$ cat src/rtl/mips_pkg.sv
// Shared MIPS pipeline constants used by the fetch stage and its IF/ID register.
package mips_pkg;
    localparam int unsigned        INSTR_W   = 32;
    localparam logic [INSTR_W-1:0] NOP_INSTR = 32'h0000_0000;
    localparam logic [31:0]        PC_INCR   = 32'd4;
endpackage

$ cat src/rtl/instruction_fetch_stage_if.sv
// Fetch-stage bus: hazard/redirect controls, instruction memory port and IF/ID outputs.
interface instruction_fetch_stage_if #(
    parameter int unsigned IMEM_ADDR_W = 13
);
    logic                   stall;
    logic                   branch_taken;
    logic [31:0]            branch_target;
    logic                   jump;
    logic [31:0]            jump_target;
    logic [IMEM_ADDR_W-1:0] imem_addr;
    logic [31:0]            imem_instr;
    logic [31:0]            pc;
    logic [31:0]            ifid_instr;
    logic [31:0]            ifid_pc_plus4;
    logic                   ifid_valid;
    logic                   fetch_fault;

    modport master (
        output stall, branch_taken, branch_target, jump, jump_target, imem_instr,
        input  imem_addr, pc, ifid_instr, ifid_pc_plus4, ifid_valid, fetch_fault
    );

    modport slave (
        input  stall, branch_taken, branch_target, jump, jump_target, imem_instr,
        output imem_addr, pc, ifid_instr, ifid_pc_plus4, ifid_valid, fetch_fault
    );
endinterface

$ cat src/rtl/ifid_register.sv
// IF/ID pipeline register: flush inserts a NOP bubble, hold freezes contents.
module ifid_register
    import mips_pkg::*;
(
    input  logic               clk,
    input  logic               rst,
    input  logic               i_flush,
    input  logic               i_hold,
    input  logic [INSTR_W-1:0] i_instr,
    input  logic [31:0]        i_pc_plus4,
    output logic [INSTR_W-1:0] o_instr,
    output logic [31:0]        o_pc_plus4,
    output logic               o_valid
);
    logic [INSTR_W-1:0] r_instr;
    logic [31:0]        r_pc_plus4;
    logic               r_valid;

    // Flush outranks hold so a redirect during a stall still squashes.
    always_ff @(posedge clk) begin
        if (rst || i_flush) begin
            r_instr    <= NOP_INSTR;
            r_pc_plus4 <= 32'h0000_0000;
            r_valid    <= 1'b0;
        end else if (!i_hold) begin
            r_instr    <= i_instr;
            r_pc_plus4 <= i_pc_plus4;
            r_valid    <= 1'b1;
        end
    end

    assign o_instr    = r_instr;
    assign o_pc_plus4 = r_pc_plus4;
    assign o_valid    = r_valid;
endmodule

$ cat src/rtl/instruction_fetch_stage.sv
// MIPS fetch stage: PC register, next-PC select and IF/ID capture.
// Optional FETCH_ALIGN_CHECK_EN: word-align redirect targets and flag a sticky fetch_fault.
module instruction_fetch_stage
    import mips_pkg::*;
#(
    parameter logic [31:0] RESET_PC    = 32'h0000_0000,
    parameter int unsigned IMEM_ADDR_W = 13
) (
    input logic                      CLOCK,
    input logic                      RESET,
    instruction_fetch_stage_if.slave bus
);
    logic [31:0] r_pc;
    logic [31:0] w_pc_next;
    logic [31:0] w_pc_plus4;
    logic        w_redirect;
    logic [31:0] w_target;
    logic [31:0] w_target_pc;
    logic        w_fault;

    assign w_pc_plus4 = r_pc + PC_INCR;
    assign w_redirect = bus.branch_taken | bus.jump;
    // The EX-stage branch is older than the ID-stage jump, so it wins.
    assign w_target   = bus.branch_taken ? bus.branch_target : bus.jump_target;

`ifdef FETCH_ALIGN_CHECK_EN
    logic r_fault;

    assign w_target_pc = {w_target[31:2], 2'b00};

    always_ff @(posedge CLOCK) begin
        if (RESET) begin
            r_fault <= 1'b0;
        end else if (w_redirect && (w_target[1:0] != 2'b00)) begin
            r_fault <= 1'b1;
        end
    end

    assign w_fault = r_fault;
`else
    assign w_target_pc = w_target;
    assign w_fault     = 1'b0;
`endif

    always_comb begin
        w_pc_next = w_pc_plus4;
        if (w_redirect) begin
            w_pc_next = w_target_pc;
        end else if (bus.stall) begin
            w_pc_next = r_pc;
        end
    end

    always_ff @(posedge CLOCK) begin
        if (RESET) begin
            r_pc <= RESET_PC;
        end else begin
            r_pc <= w_pc_next;
        end
    end

    ifid_register u_ifid (
        .clk       (CLOCK),
        .rst       (RESET),
        .i_flush   (w_redirect),
        .i_hold    (bus.stall),
        .i_instr   (bus.imem_instr),
        .i_pc_plus4(w_pc_plus4),
        .o_instr   (bus.ifid_instr),
        .o_pc_plus4(bus.ifid_pc_plus4),
        .o_valid   (bus.ifid_valid)
    );

    assign bus.pc          = r_pc;
    assign bus.imem_addr   = r_pc[IMEM_ADDR_W-1:0];
    assign bus.fetch_fault = w_fault;
endmodule

$ cat src/flat_wrapper.sv
// flat-port wrapper written by rule: the top's interface ports become plain ports
module instruction_fetch_stage_flat import mips_pkg::*;
#(
    parameter logic [31:0] RESET_PC    = 32'h0000_0000,
    parameter int unsigned IMEM_ADDR_W = 13
)
  (CLOCK, RESET, bus_stall, bus_branch_taken, bus_branch_target, bus_jump, bus_jump_target, bus_imem_instr, bus_imem_addr, bus_pc, bus_ifid_instr, bus_ifid_pc_plus4, bus_ifid_valid, bus_fetch_fault);
  instruction_fetch_stage_if #(.IMEM_ADDR_W(IMEM_ADDR_W)) bus_i ();
  input logic CLOCK;
  input logic RESET;
  input wire logic [$bits(bus_i.stall)-1:0] bus_stall;
  input wire logic [$bits(bus_i.branch_taken)-1:0] bus_branch_taken;
  input wire logic [$bits(bus_i.branch_target)-1:0] bus_branch_target;
  input wire logic [$bits(bus_i.jump)-1:0] bus_jump;
  input wire logic [$bits(bus_i.jump_target)-1:0] bus_jump_target;
  input wire logic [$bits(bus_i.imem_instr)-1:0] bus_imem_instr;
  output wire logic [$bits(bus_i.imem_addr)-1:0] bus_imem_addr;
  output wire logic [$bits(bus_i.pc)-1:0] bus_pc;
  output wire logic [$bits(bus_i.ifid_instr)-1:0] bus_ifid_instr;
  output wire logic [$bits(bus_i.ifid_pc_plus4)-1:0] bus_ifid_pc_plus4;
  output wire logic [$bits(bus_i.ifid_valid)-1:0] bus_ifid_valid;
  output wire logic [$bits(bus_i.fetch_fault)-1:0] bus_fetch_fault;
  assign bus_i.stall = bus_stall;
  assign bus_i.branch_taken = bus_branch_taken;
  assign bus_i.branch_target = bus_branch_target;
  assign bus_i.jump = bus_jump;
  assign bus_i.jump_target = bus_jump_target;
  assign bus_i.imem_instr = bus_imem_instr;
  assign bus_imem_addr = bus_i.imem_addr;
  assign bus_pc = bus_i.pc;
  assign bus_ifid_instr = bus_i.ifid_instr;
  assign bus_ifid_pc_plus4 = bus_i.ifid_pc_plus4;
  assign bus_ifid_valid = bus_i.ifid_valid;
  assign bus_fetch_fault = bus_i.fetch_fault;
  instruction_fetch_stage #(.RESET_PC(RESET_PC), .IMEM_ADDR_W(IMEM_ADDR_W)) u_core (.CLOCK(CLOCK), .RESET(RESET), .bus(bus_i));
endmodule
$ cat config.mk
export PLATFORM = ihp-sg13g2
export DESIGN_NAME = instruction_fetch_stage_flat
export DESIGN_NICKNAME = d
export VERILOG_FILES = /design/src/rtl/mips_pkg.sv /design/src/rtl/instruction_fetch_stage_if.sv /design/src/rtl/ifid_register.sv /design/src/rtl/instruction_fetch_stage.sv /design/src/flat_wrapper.sv
export SDC_FILE = /design/constraint.sdc
export NUM_CORES = 1
export LEC_CHECK = 0
export BUFFER_PORTS_ARGS = -buffer_cell sg13g2_buf_2
export CORE_MARGIN = 22
export CORE_UTILIZATION = 45
export DETAILED_ROUTE_END_ITERATION = 10
export GPL_ROUTABILITY_DRIVEN = 0
export HOLD_SLACK_MARGIN = 0.08
export PLACE_DENSITY = 0.75
export SKIP_CTS_REPAIR_TIMING = 1
export SYNTH_ARGS = -nofsm -noshare
export SYNTH_HDL_FRONTEND = slang
export SYNTH_SLANG_ARGS = --single-unit
$ cat constraint.sdc
create_clock -name CLOCK -period 2 [get_ports CLOCK]
set_clock_uncertainty 0.15 [all_clocks]
set_input_delay 0.4 -clock CLOCK [delete_from_list [all_inputs] [get_ports CLOCK]]
set_output_delay 0.4 -clock CLOCK [all_outputs]
set_load 0.05 [all_outputs]
==> flow_summary_export.csv, run 1 <==
group,metric,value,unit
sta,fin_crit_sh,92.1,%
sta,finalHoldViolations,0,
setup_path,cp_max_fo,8,
synth,post-synth-top-area-fraction,47.0,%
detailed_routing,metal3_length,12.0,mm
cells_and_area,final_nets,1106,
worst_hold_path,hp-class,"in2reg",
floorplanning,placementRows,39,
power_and_ir_drop,max-vdd-ir-drop,16.0,mV
detailed_routing,vias,5462,
sta,finalSetupViolations,0,
global_route,grt_pass1_vias,5675,
synth,synth_simple_gate_area_share,22.5,%
setup_path,arrival,1.86,ns
floorplanning,tap_cells,0,
synth,synth_top_flop_cell,"dfrbpq_1",
synth,synth_compound_area_share,17.1,%
cts,cts_buffer_depth,2,
global_route,antenna_found_initial,0,
detailed_routing,wl,27.0,mm
floorplanning,start_util,45.9,%
synth,synth.yosys.seq_area_share,47.0,%
run_status,status,"complete, but fails checks",
sta,fin_crit,1.84,ns
sta,tightest_slew,0.416,ns
setup_path,cp-start-kind,"register",
cells_and_area,drive_gt1_share,23.8,%
synth,synth.area.top_cells,"dfrbpq_1, a21oi_1, o21ai_1",
setup_path,worstPathRequired,2.01,ns
synth,ys_ff_latch,97,
placed_design,io_buffer_count,210,
cts,cts_tree,"built",
sta,relSlewSlack,83.4,%
detailed_routing,drc,0,
cts,clockRootBuffer,"buf_8",
synth,netlist_area,10100,µm²
cells_and_area,fillCellCount,1221,
power_and_ir_drop,p_leak,600,nW
cells_and_area,area_growth,33.8,%
setup_path,path_delay_family,"simple AND/OR/NAND/NOR gates",
detailed_routing,dr.pass1.iters,4,
synth,yosysUniqueCellTypes,33,
global_route,grt-ovfl-total,0,
setup_path,worst_path_largest_cell_delay,0.41,ns
setup_path,r2r_setup_slack,0.16,ns
setup_path,worstSetupPathType,"reg2reg",
detailed_routing,via_per_inst,5.37,
synth,synth_comb_area_leader,"simple AND/OR/NAND/NOR gates",
floorplanning,die_h,194,µm
synth,postSynthCellCount,677,
sta,drv_slew,0,
power_and_ir_drop,total_power,0.00517,W
synth,synth_top_area_cell,"dfrbpq_1",
detailed_routing,wl_per_cell,26.5,µm
floorplanning,die_w,194,µm
global_route,grt_util_all_layers,9.50,%
detailed_routing,ant_nets,0,
global_route,grt_max_degree,17,
setup_path,path_buf_inv,1,
sta,rsz0062_at_grt,"false",
setup_path,crit_chain,"nand3_1 -> nor4_2 -> buf_1 -> nand4_1 -> xor2_1 -> a21oi_1",
run,max-cap-violations,0,
placed_design,hpwl,22.5,mm
synth,synthMuxAreaShare,0.898,%
sta,fin_tns_setup,0,ns
cts,clk_latency,0.31,ns
detailed_routing,metal2Wirelength,14.4,mm
floorplanning,fp.coreArea,22000,µm²
setup_path,cp_slowest_cell,"nor4_2",
run_status,violations,"fanout limit",
cells_and_area,num_antenna_cells,0,
floorplanning,dieArea,37600,µm²
sta,fmax,543,MHz
synth,avgSynthCellArea,14.9,µm²
setup_path,crit_path_end_kind,"register",
cts,htree_levels,4,
detailed_routing,drtIter0Drc,352,
sta,drv_fanout,1,
power_and_ir_drop,power.density,382,nW/µm²
floorplanning,pin_count,212,
synth,ys_warn_count,1,
synth,ys_top_cells_by_count,"dfrbpq_1, a21oi_1, nor2_1",
cts,path_clk_slew,0.03,ns
global_route,grt_pass1_wl,39.2,mm
synth,yosys.cell_count.top_type,"dfrbpq_1",
synth,synth-xor-area-share,4.74,%
detailed_routing,metal4_length,621,µm
cts,cts.sinks,97,
cells_and_area,utilization,61.4,%
cts,cts_buffers,17,
[stage by stage]
stage / hold WS [ns] / cell area [µm²] / setup WS (ns) / instances
CTS: 0.108 / 13500 / 0.225 / 1018
global placement: 0.131 / 12700 / 0.280 / 986
global route: 0.101 / 13500 / 0.0146 / 1018
finish: 0.120 / 13500 / 0.158 / 1018
floorplan: 0.157 / 10800 / 0.222 / 773
detailed placement: 0.134 / 12700 / 0.235 / 986
[worst paths after layout]
path,from,end,cells past startpoint
worst min register to register,u_core.u_ifid.o_valid,u_core.u_ifid.o_valid,2
worst min-delay path,RESET,u_core.bus.pc[5],2
worst max-delay path,u_core.bus.pc[9],u_core.u_ifid.o_pc_plus4[24],6
worst max register to register,u_core.bus.pc[9],u_core.u_ifid.o_pc_plus4[24],6
[placed cells by master, fill, tap and decap left out, types with 8 or more instances in the layout]
master and instances:
nor2_1 65, nor3_1 15, xnor2_1 20, nand4_1 19, tiehi 97, nor4_1 10, xor2_1 13, buf_1 67
nand2_1 50, dfrbpq_1 97, a22oi_1 13, and2_1 42, a21oi_1 94, nand3_1 14, a21o_1 10, and3_1 8
buf_2 222, inv_1 40, buf_16 16, nand2b_1 10, o21ai_1 57
[cells by family (layout without fill, tap and decap cells)]
family | Yosys count | count (layout)
compound gates | 180 | 180
xor+xnor | 33 | 33
buf+inv | 102 | 347
flops | 97 | 97
mux | 5 | 5
other cells | 2 | 98
simple gates | 258 | 258
[power breakdown]
part / switching [W] / internal [W]
clock: 0.000611 / 0.00122
sequential: 0.0000476 / 0.00271
combinational: 0.000380 / 0.000200
[state kept, by name, summed over array words and instances (netlist names)]
register / flops
u_core.u_ifid.o_valid: 1
u_core.bus.pc: 32
u_core.u_ifid.o_instr: 32
u_core.u_ifid.o_pc_plus4: 32
[layout make-up]
cell class / count / area (µm²) / share of cell area, %
clock inverters: 15 / 81.6 / 0.604
multi-input cells: 476 / 4570 / 33.8
tie cells: 98 / 711 / 5.26
flip-flops and latches: 97 / 4750 / 35.2
inverters: 25 / 136 / 1.01
clock buffers: 17 / 749 / 5.55
repair buffers: 290 / 2510 / 18.6
[layer usage]
layer	vias to the layer above	global-route usage, %	share of wire [%]
Metal4	2	0.243	2.3
Metal3	93	15.3	44
Metal5	-	0	0.085
Metal2	2433	23.4	53
Metal1	2934	-	-
Power figures use the tool's default switching activity.
==> inputs of run 2 (changes only) <==
--- a/config.mk
+++ b/config.mk
@@ -5,13 +5,15 @@
 export SDC_FILE = /design/constraint.sdc
 export NUM_CORES = 1
 export LEC_CHECK = 0
+export ABC_AREA = 1
 export BUFFER_PORTS_ARGS = -buffer_cell sg13g2_buf_2
 export CORE_MARGIN = 22
 export CORE_UTILIZATION = 45
+export CTS_CLUSTER_DIAMETER = 200
 export DETAILED_ROUTE_END_ITERATION = 10
 export GPL_ROUTABILITY_DRIVEN = 0
 export HOLD_SLACK_MARGIN = 0.08
-export PLACE_DENSITY = 0.75
+export PLACE_DENSITY = 0.77
 export SKIP_CTS_REPAIR_TIMING = 1
 export SYNTH_ARGS = -nofsm -noshare
 export SYNTH_HDL_FRONTEND = slang
==> flow_summary_export.csv, run 2 <==
group,metric,value,unit
cells_and_area,layout_common_cells,"buf_2, nand2_1, tiehi",
synth,netlist_area,8920,µm²
placed_design,dp.cells,897,
sta,finalSetupViolations,9,
floorplanning,fp.coreArea,19700,µm²
synth,ys_top_cells_by_count,"nand2_1, dfrbpq_1, a21oi_1",
placed_design,dp_slack,-0.0902,ns
cells_and_area,stdcell_count,949,
cts,path_clk_slew,0.03,ns
power_and_ir_drop,p_sw_share,20.3,%
synth,synth.area.top_cells,"dfrbpq_1, a21oi_1, nand2_1",
setup_path,r2r-start,"u_core.bus.pc[3]",
run,max-cap-violations,0,
cts,cts.sinks,97,
sta,fin_crit_sh,104,%
synth,synth.yosys.seq_area_share,53.3,%
cells_and_area,regArea,4760,µm²
detailed_routing,wl,24.8,mm
detailed_routing,via_per_inst,5.28,
cts,cts_tree,"built",
setup_path,cp-start-kind,"register",
power_and_ir_drop,p_leak,510,nW
placed_design,dpl_cell_area,11600,µm²
setup_path,arrival,2.10,ns
cells_and_area,area_growth,41.3,%
cells_and_area,fillCellCount,1069,
power_and_ir_drop,p_seq_share,53.5,%
synth,avgSynthCellArea,15.3,µm²
power_and_ir_drop,pwr-share-comb,10.8,%
synth,yosysUniqueCellTypes,26,
sta,hold_ws,0.125,ns
global_route,top_usage_layer,"Metal2",
worst_hold_path,hold_start,"bus_imem_instr[6]",
cts,cts_buffers,17,
cts,clk_latency,0.30,ns
setup_path,worstPathRequired,2.02,ns
synth,postSynthCellCount,584,
worst_hold_path,hold_end,"u_core.u_ifid.o_instr[6]",
synth,ys_ff_latch,97,
floorplanning,start_util,45.3,%
global_route,grt_pass1_wl,36.3,mm
setup_path,worstReg2RegEnd,"u_core.bus.pc[30]",
sta,rsz0062_at_grt,"true",
cells_and_area,final_common_cell,"buf_2",
power_and_ir_drop,power.density,409,nW/µm²
power_and_ir_drop,max-vdd-ir-drop,6.08,mV
power_and_ir_drop,total_power,0.00516,W
sta,relSlewSlack,89.7,%
global_route,grt_use_metal3,14.3,%
cells_and_area,final_area,12600,µm²
cells_and_area,drive_gt1_share,26.7,%
cts,htree_levels,4,
detailed_routing,wl_per_cell,26.1,µm
detailed_routing,drc,0,
synth,ys_warn_count,1,
setup_path,ff2ff_path_depth,15,
run_status,violations,"fanout limit, setup timing",
cells_and_area,final_nets,1037,
global_route,use_metal2,25.3,%
detailed_routing,vias,5006,
placed_design,io_buffer_count,210,
placed_design,hpwl,20.1,mm
detailed_routing,drtIter0Drc,271,
detailed_routing,ant_nets,0,
worst_hold_path,hp-class,"in2reg",
sta,final.setup.worst_slack,-0.0856,ns
power_and_ir_drop,p_clk_share,35.7,%
sta,drv_slew,0,
setup_path,cp_max_fo,4,
setup_path,worstSetupPathType,"reg2reg",
global_route,use_metal4,0,%
setup_path,r2r_setup_slack,-0.09,ns
global_route,antenna_found_initial,0,
floorplanning,pin_count,212,
power_and_ir_drop,switchingPower,0.00105,W
floorplanning,placementRows,37,
sta,finalHoldViolations,0,
synth,yosys.cell_count.top_type,"nand2_1",
setup_path,cp-startpoint,"u_core.bus.pc[3]",
cells_and_area,num_antenna_cells,0,
sta,drv_fanout,1,
worst_hold_path,min_path_cells,3,
global_route,grt_pass1_vias,5071,
setup_path,crit_path_end_kind,"register",
sta,tightest_slew,0.259,ns
sta,fin_crit,2.09,ns
synth,synth_top_area_cell,"dfrbpq_1",
floorplanning,die_h,185,µm
cts,cts_buffer_depth,2,
floorplanning,tap_cells,0,
cts,clockRootBuffer,"buf_8",
floorplanning,die_w,185,µm
cells_and_area,multi_input_area,3490,µm²
detailed_routing,dr.pass1.iters,4,
power_and_ir_drop,p_int,0.00411,W
global_route,grt_max_degree,17,
global_route,grt-ovfl-total,0,
floorplanning,dieArea,34100,µm²
synth,synth_top_flop_cell,"dfrbpq_1",
global_route,grt_util_all_layers,9.58,%
run_status,status,"complete, but fails checks",
sta,fmax,479,MHz
synth,post-synth-top-area-fraction,53.3,%
run 2: through the flow:
stage / setup TNS, ns / util [%]
after floorplan: -0.999 / -
after global placement: 0 / 58.8
after detailed placement: -0.519 / 58.8
after CTS: -0.763 / 63.0
after global routing: -2.26 / 64.0
final: -0.303 / 64.0
run 2: cell families after synthesis:
logic type,synth area share (%)
simple gates,16.9
buf+inv,7.94
flops,53.3
compound gates,19.1
xor+xnor,2.60
other cells,0.163
run 2: worst max-delay path by stage:
| stage | slack, ns | depth (start not counted) | end |
|---|---|---|---|
| floorplan | -0.13 | 14 | u_core.bus.pc[28] |
| global placement | 0.003 | 12 | u_core.bus.pc[31] |
| detailed placement | -0.09 | 12 | u_core.bus.pc[29] |
| CTS | -0.13 | 12 | u_core.bus.pc[28] |
| global route | -0.21 | 15 | u_core.bus.pc[30] |
| finish | -0.09 | 15 | u_core.bus.pc[30] |
run 2: area by class of cell:
type	instances	share of cell area (%)
clock buffers	17	5.95
clock inverters	15	0.648
inverters	54	2.33
multi-input cells	377	27.7
flip-flops and latches	97	37.8
tie cells	98	5.65
repair buffers	291	19.9
run 2: metal layers:
layer | routed length (µm) | share of wire [%] | vias to the layer above
Metal2 | 13200 | 53 | 2216
Metal4 | 921 | 3.7 | 2
Metal3 | 10600 | 43 | 149
Metal5 | 9 | 0.036 | -
Metal1 | - | - | 2639
run 2: power groups by stage:
stage                     Clock (W)  Combinational [W]  Sequential [W]
after floorplan                   0           0.000230         0.00288
after global placement            0           0.000538         0.00278
after detailed placement          0           0.000542         0.00278
after CTS                   0.00186           0.000544         0.00276
after global routing        0.00193           0.000605         0.00276
final                       0.00184           0.000557         0.00276
run 2: critical path, cell delays in order (launching register included):
cell,delay (ns)
dfrbpq_2,0.20
nand2_2,0.08
nor3_2,0.11
nand4_1,0.10
buf_2,0.11
nor3_2,0.08
nand4_1,0.17
nor3_2,0.14
nand4_1,0.11
buf_2,0.12
nor3_2,0.16
buf_2,0.14
nand3_1,0.10
nand2_2,0.05
nand3_1,0.07
a21oi_1,0.08
==> inputs of run 3 (changes only) <==
--- a/config.mk
+++ b/config.mk
@@ -14,7 +14,6 @@
 export GPL_ROUTABILITY_DRIVEN = 0
 export HOLD_SLACK_MARGIN = 0.08
 export PLACE_DENSITY = 0.77
-export SKIP_CTS_REPAIR_TIMING = 1
 export SYNTH_ARGS = -nofsm -noshare
 export SYNTH_HDL_FRONTEND = slang
 export SYNTH_SLANG_ARGS = --single-unit
==> flow_summary_export.csv, run 3 (same netlist as run 2, synthesis figures left out) <==
group,metric,value,unit
detailed_routing,ant_nets,0,
setup_path,worstPathRequired,2.02,ns
detailed_routing,vias,5026,
cts,cts_buffer_depth,2,
global_route,grt_pass1_vias,5104,
floorplanning,start_util,45.3,%
cts,cts_buffers,17,
global_route,antenna_found_initial,0,
sta,drv_slew,0,
floorplanning,placementRows,37,
sta,fin_crit_sh,103,%
sta,tightest_slew,0.254,ns
detailed_routing,metal4_length,881,µm
cells_and_area,multi_input_area,3520,µm²
setup_path,cp-start-kind,"register",
cells_and_area,utilization,64.4,%
floorplanning,fp.coreArea,19700,µm²
run_status,violations,"fanout limit, setup timing",
sta,rsz0062_at_grt,"true",
global_route,grt-ovfl-total,0,
cells_and_area,regArea,4760,µm²
setup_path,cp_slowest_cell,"dfrbpq_2",
global_route,grt_pass1_wl,36.6,mm
cells_and_area,final_nets,1040,
detailed_routing,metal2Wirelength,13.4,mm
cts,path_clk_slew,0.03,ns
sta,relSlewSlack,89.9,%
detailed_routing,via_per_inst,5.28,
power_and_ir_drop,total_power,0.00516,W
placed_design,dp_slack,-0.0902,ns
placed_design,hpwl,20.1,mm
detailed_routing,drtIter0Drc,319,
cells_and_area,stdcell_count,952,
run_status,status,"complete, but fails checks",
power_and_ir_drop,p_leak,509,nW
sta,final.setup.worst_slack,-0.0591,ns
sta,fmax,486,MHz
setup_path,ff2ff_path_depth,14,
cells_and_area,num_antenna_cells,0,
setup_path,crit_path_frequent_cell,"nor3_2",
sta,finalSetupViolations,13,
sta,finalHoldViolations,0,
placed_design,dp.cells,897,
floorplanning,tap_cells,0,
run,max-cap-violations,0,
setup_path,arrival,2.08,ns
cts,hold_buffers,0,
cells_and_area,layout_common_cells,"buf_2, nand2_1, tiehi",
cts,clockRootBuffer,"buf_8",
worst_hold_path,hp-class,"in2reg",
cts,htree_levels,4,
cells_and_area,final_common_cell,"buf_2",
global_route,grt_util_all_layers,9.68,%
setup_path,crit_chain,"nand2_2 -> nor3_2 -> nand4_1 -> buf_2 -> nor3_2 -> nand4_1 -> nor3_2 -> buf_2 -> nand3_1 -> buf_1 -> o21ai_1 -> nand3_1 -> a21o_1 -> a21oi_1",
detailed_routing,wl,24.9,mm
detailed_routing,wl_per_cell,26.2,µm
power_and_ir_drop,power.density,408,nW/µm²
worst_hold_path,min_path_cells,3,
setup_path,path_delay_family,"simple AND/OR/NAND/NOR gates",
floorplanning,pin_count,212,
setup_path,worstSetupPathType,"reg2reg",
cells_and_area,drive_gt1_share,27.9,%
global_route,grt_max_degree,17,
detailed_routing,metal3_length,10.6,mm
cts,cts.sinks,97,
setup_path,crit_path_end_kind,"register",
floorplanning,die_h,185,µm
cells_and_area,area_growth,42.0,%
power_and_ir_drop,max-vdd-ir-drop,8.72,mV
setup_path,worst_path_largest_cell_delay,0.20,ns
detailed_routing,dr.pass1.iters,5,
floorplanning,dieArea,34100,µm²
setup_path,path_buf_inv,3,
cts,cts_tree,"built",
setup_path,cp_num_cells,14,
setup_path,cp_max_fo,4,
floorplanning,die_w,185,µm
cts,clk_latency,0.29,ns
cells_and_area,fillCellCount,1059,
sta,fin_crit,2.06,ns
sta,drv_fanout,1,
placed_design,io_buffer_count,210,
detailed_routing,drc,0,
run 3: metrics by stage:
stage	hold slack, ns	TNS, ns	cell area (µm²)
final	0.125	-0.340	12700
after global routing	0.101	-2.33	12700
after CTS	0.100	0	12400
after detailed placement	0.141	-0.519	11600
after global placement	0.138	0	11600
after floorplan	0.151	-0.999	9620
run 3: repair_timing:
item	CTS	global route
pin swaps	1	13
resized for setup	1	26
endpoints found under the setup margin	12	25
setup buffers	4	19
run 3: power breakdown:
part	internal (W)	total, W	switching [W]
sequential	0.00271	0.00276	0.0000458
clock	0.00122	0.00184	0.000620
combinational	0.000180	0.000561	0.000382
run 3: final timing paths:
path              slack (ns)                      from                  endpoint
setup reg to reg       -0.06          u_core.bus.pc[3]         u_core.bus.pc[24]
setup / recovery       -0.06          u_core.bus.pc[3]         u_core.bus.pc[24]
hold reg to reg         0.15  u_core.u_ifid.o_instr[6]  u_core.u_ifid.o_instr[6]
hold / removal          0.12         bus_imem_instr[6]  u_core.u_ifid.o_instr[6]
run 3: layout make-up:
class | count | share of cell area (%)
clock inverter | 15 | 0.645
sequential | 97 | 37.6
tie | 98 | 5.62
inverter | 54 | 2.41
multi-input combinational | 377 | 27.8
clock buffer | 17 | 5.92
timing repair buffer | 294 | 20.0
run 3: worst reg2reg max path, stage delays in order, from the launching register on:
cell,delay [ns]
dfrbpq_2,0.20
nand2_2,0.08
nor3_2,0.11
nand4_1,0.10
buf_2,0.11
nor3_2,0.08
nand4_1,0.17
nor3_2,0.15
buf_2,0.11
nand3_1,0.14
buf_1,0.12
o21ai_1,0.12
nand3_1,0.11
a21o_1,0.13
a21oi_1,0.06
run 3: metal layers:
metal | global-route usage [%] | vias to the layer above | part of all wire, %
Metal1 | - | 2644 | -
Metal3 | 14.4 | 147 | 43
Metal5 | 0 | - | 0.084
Metal4 | 0 | 2 | 3.5
Metal2 | 25.7 | 2233 | 54
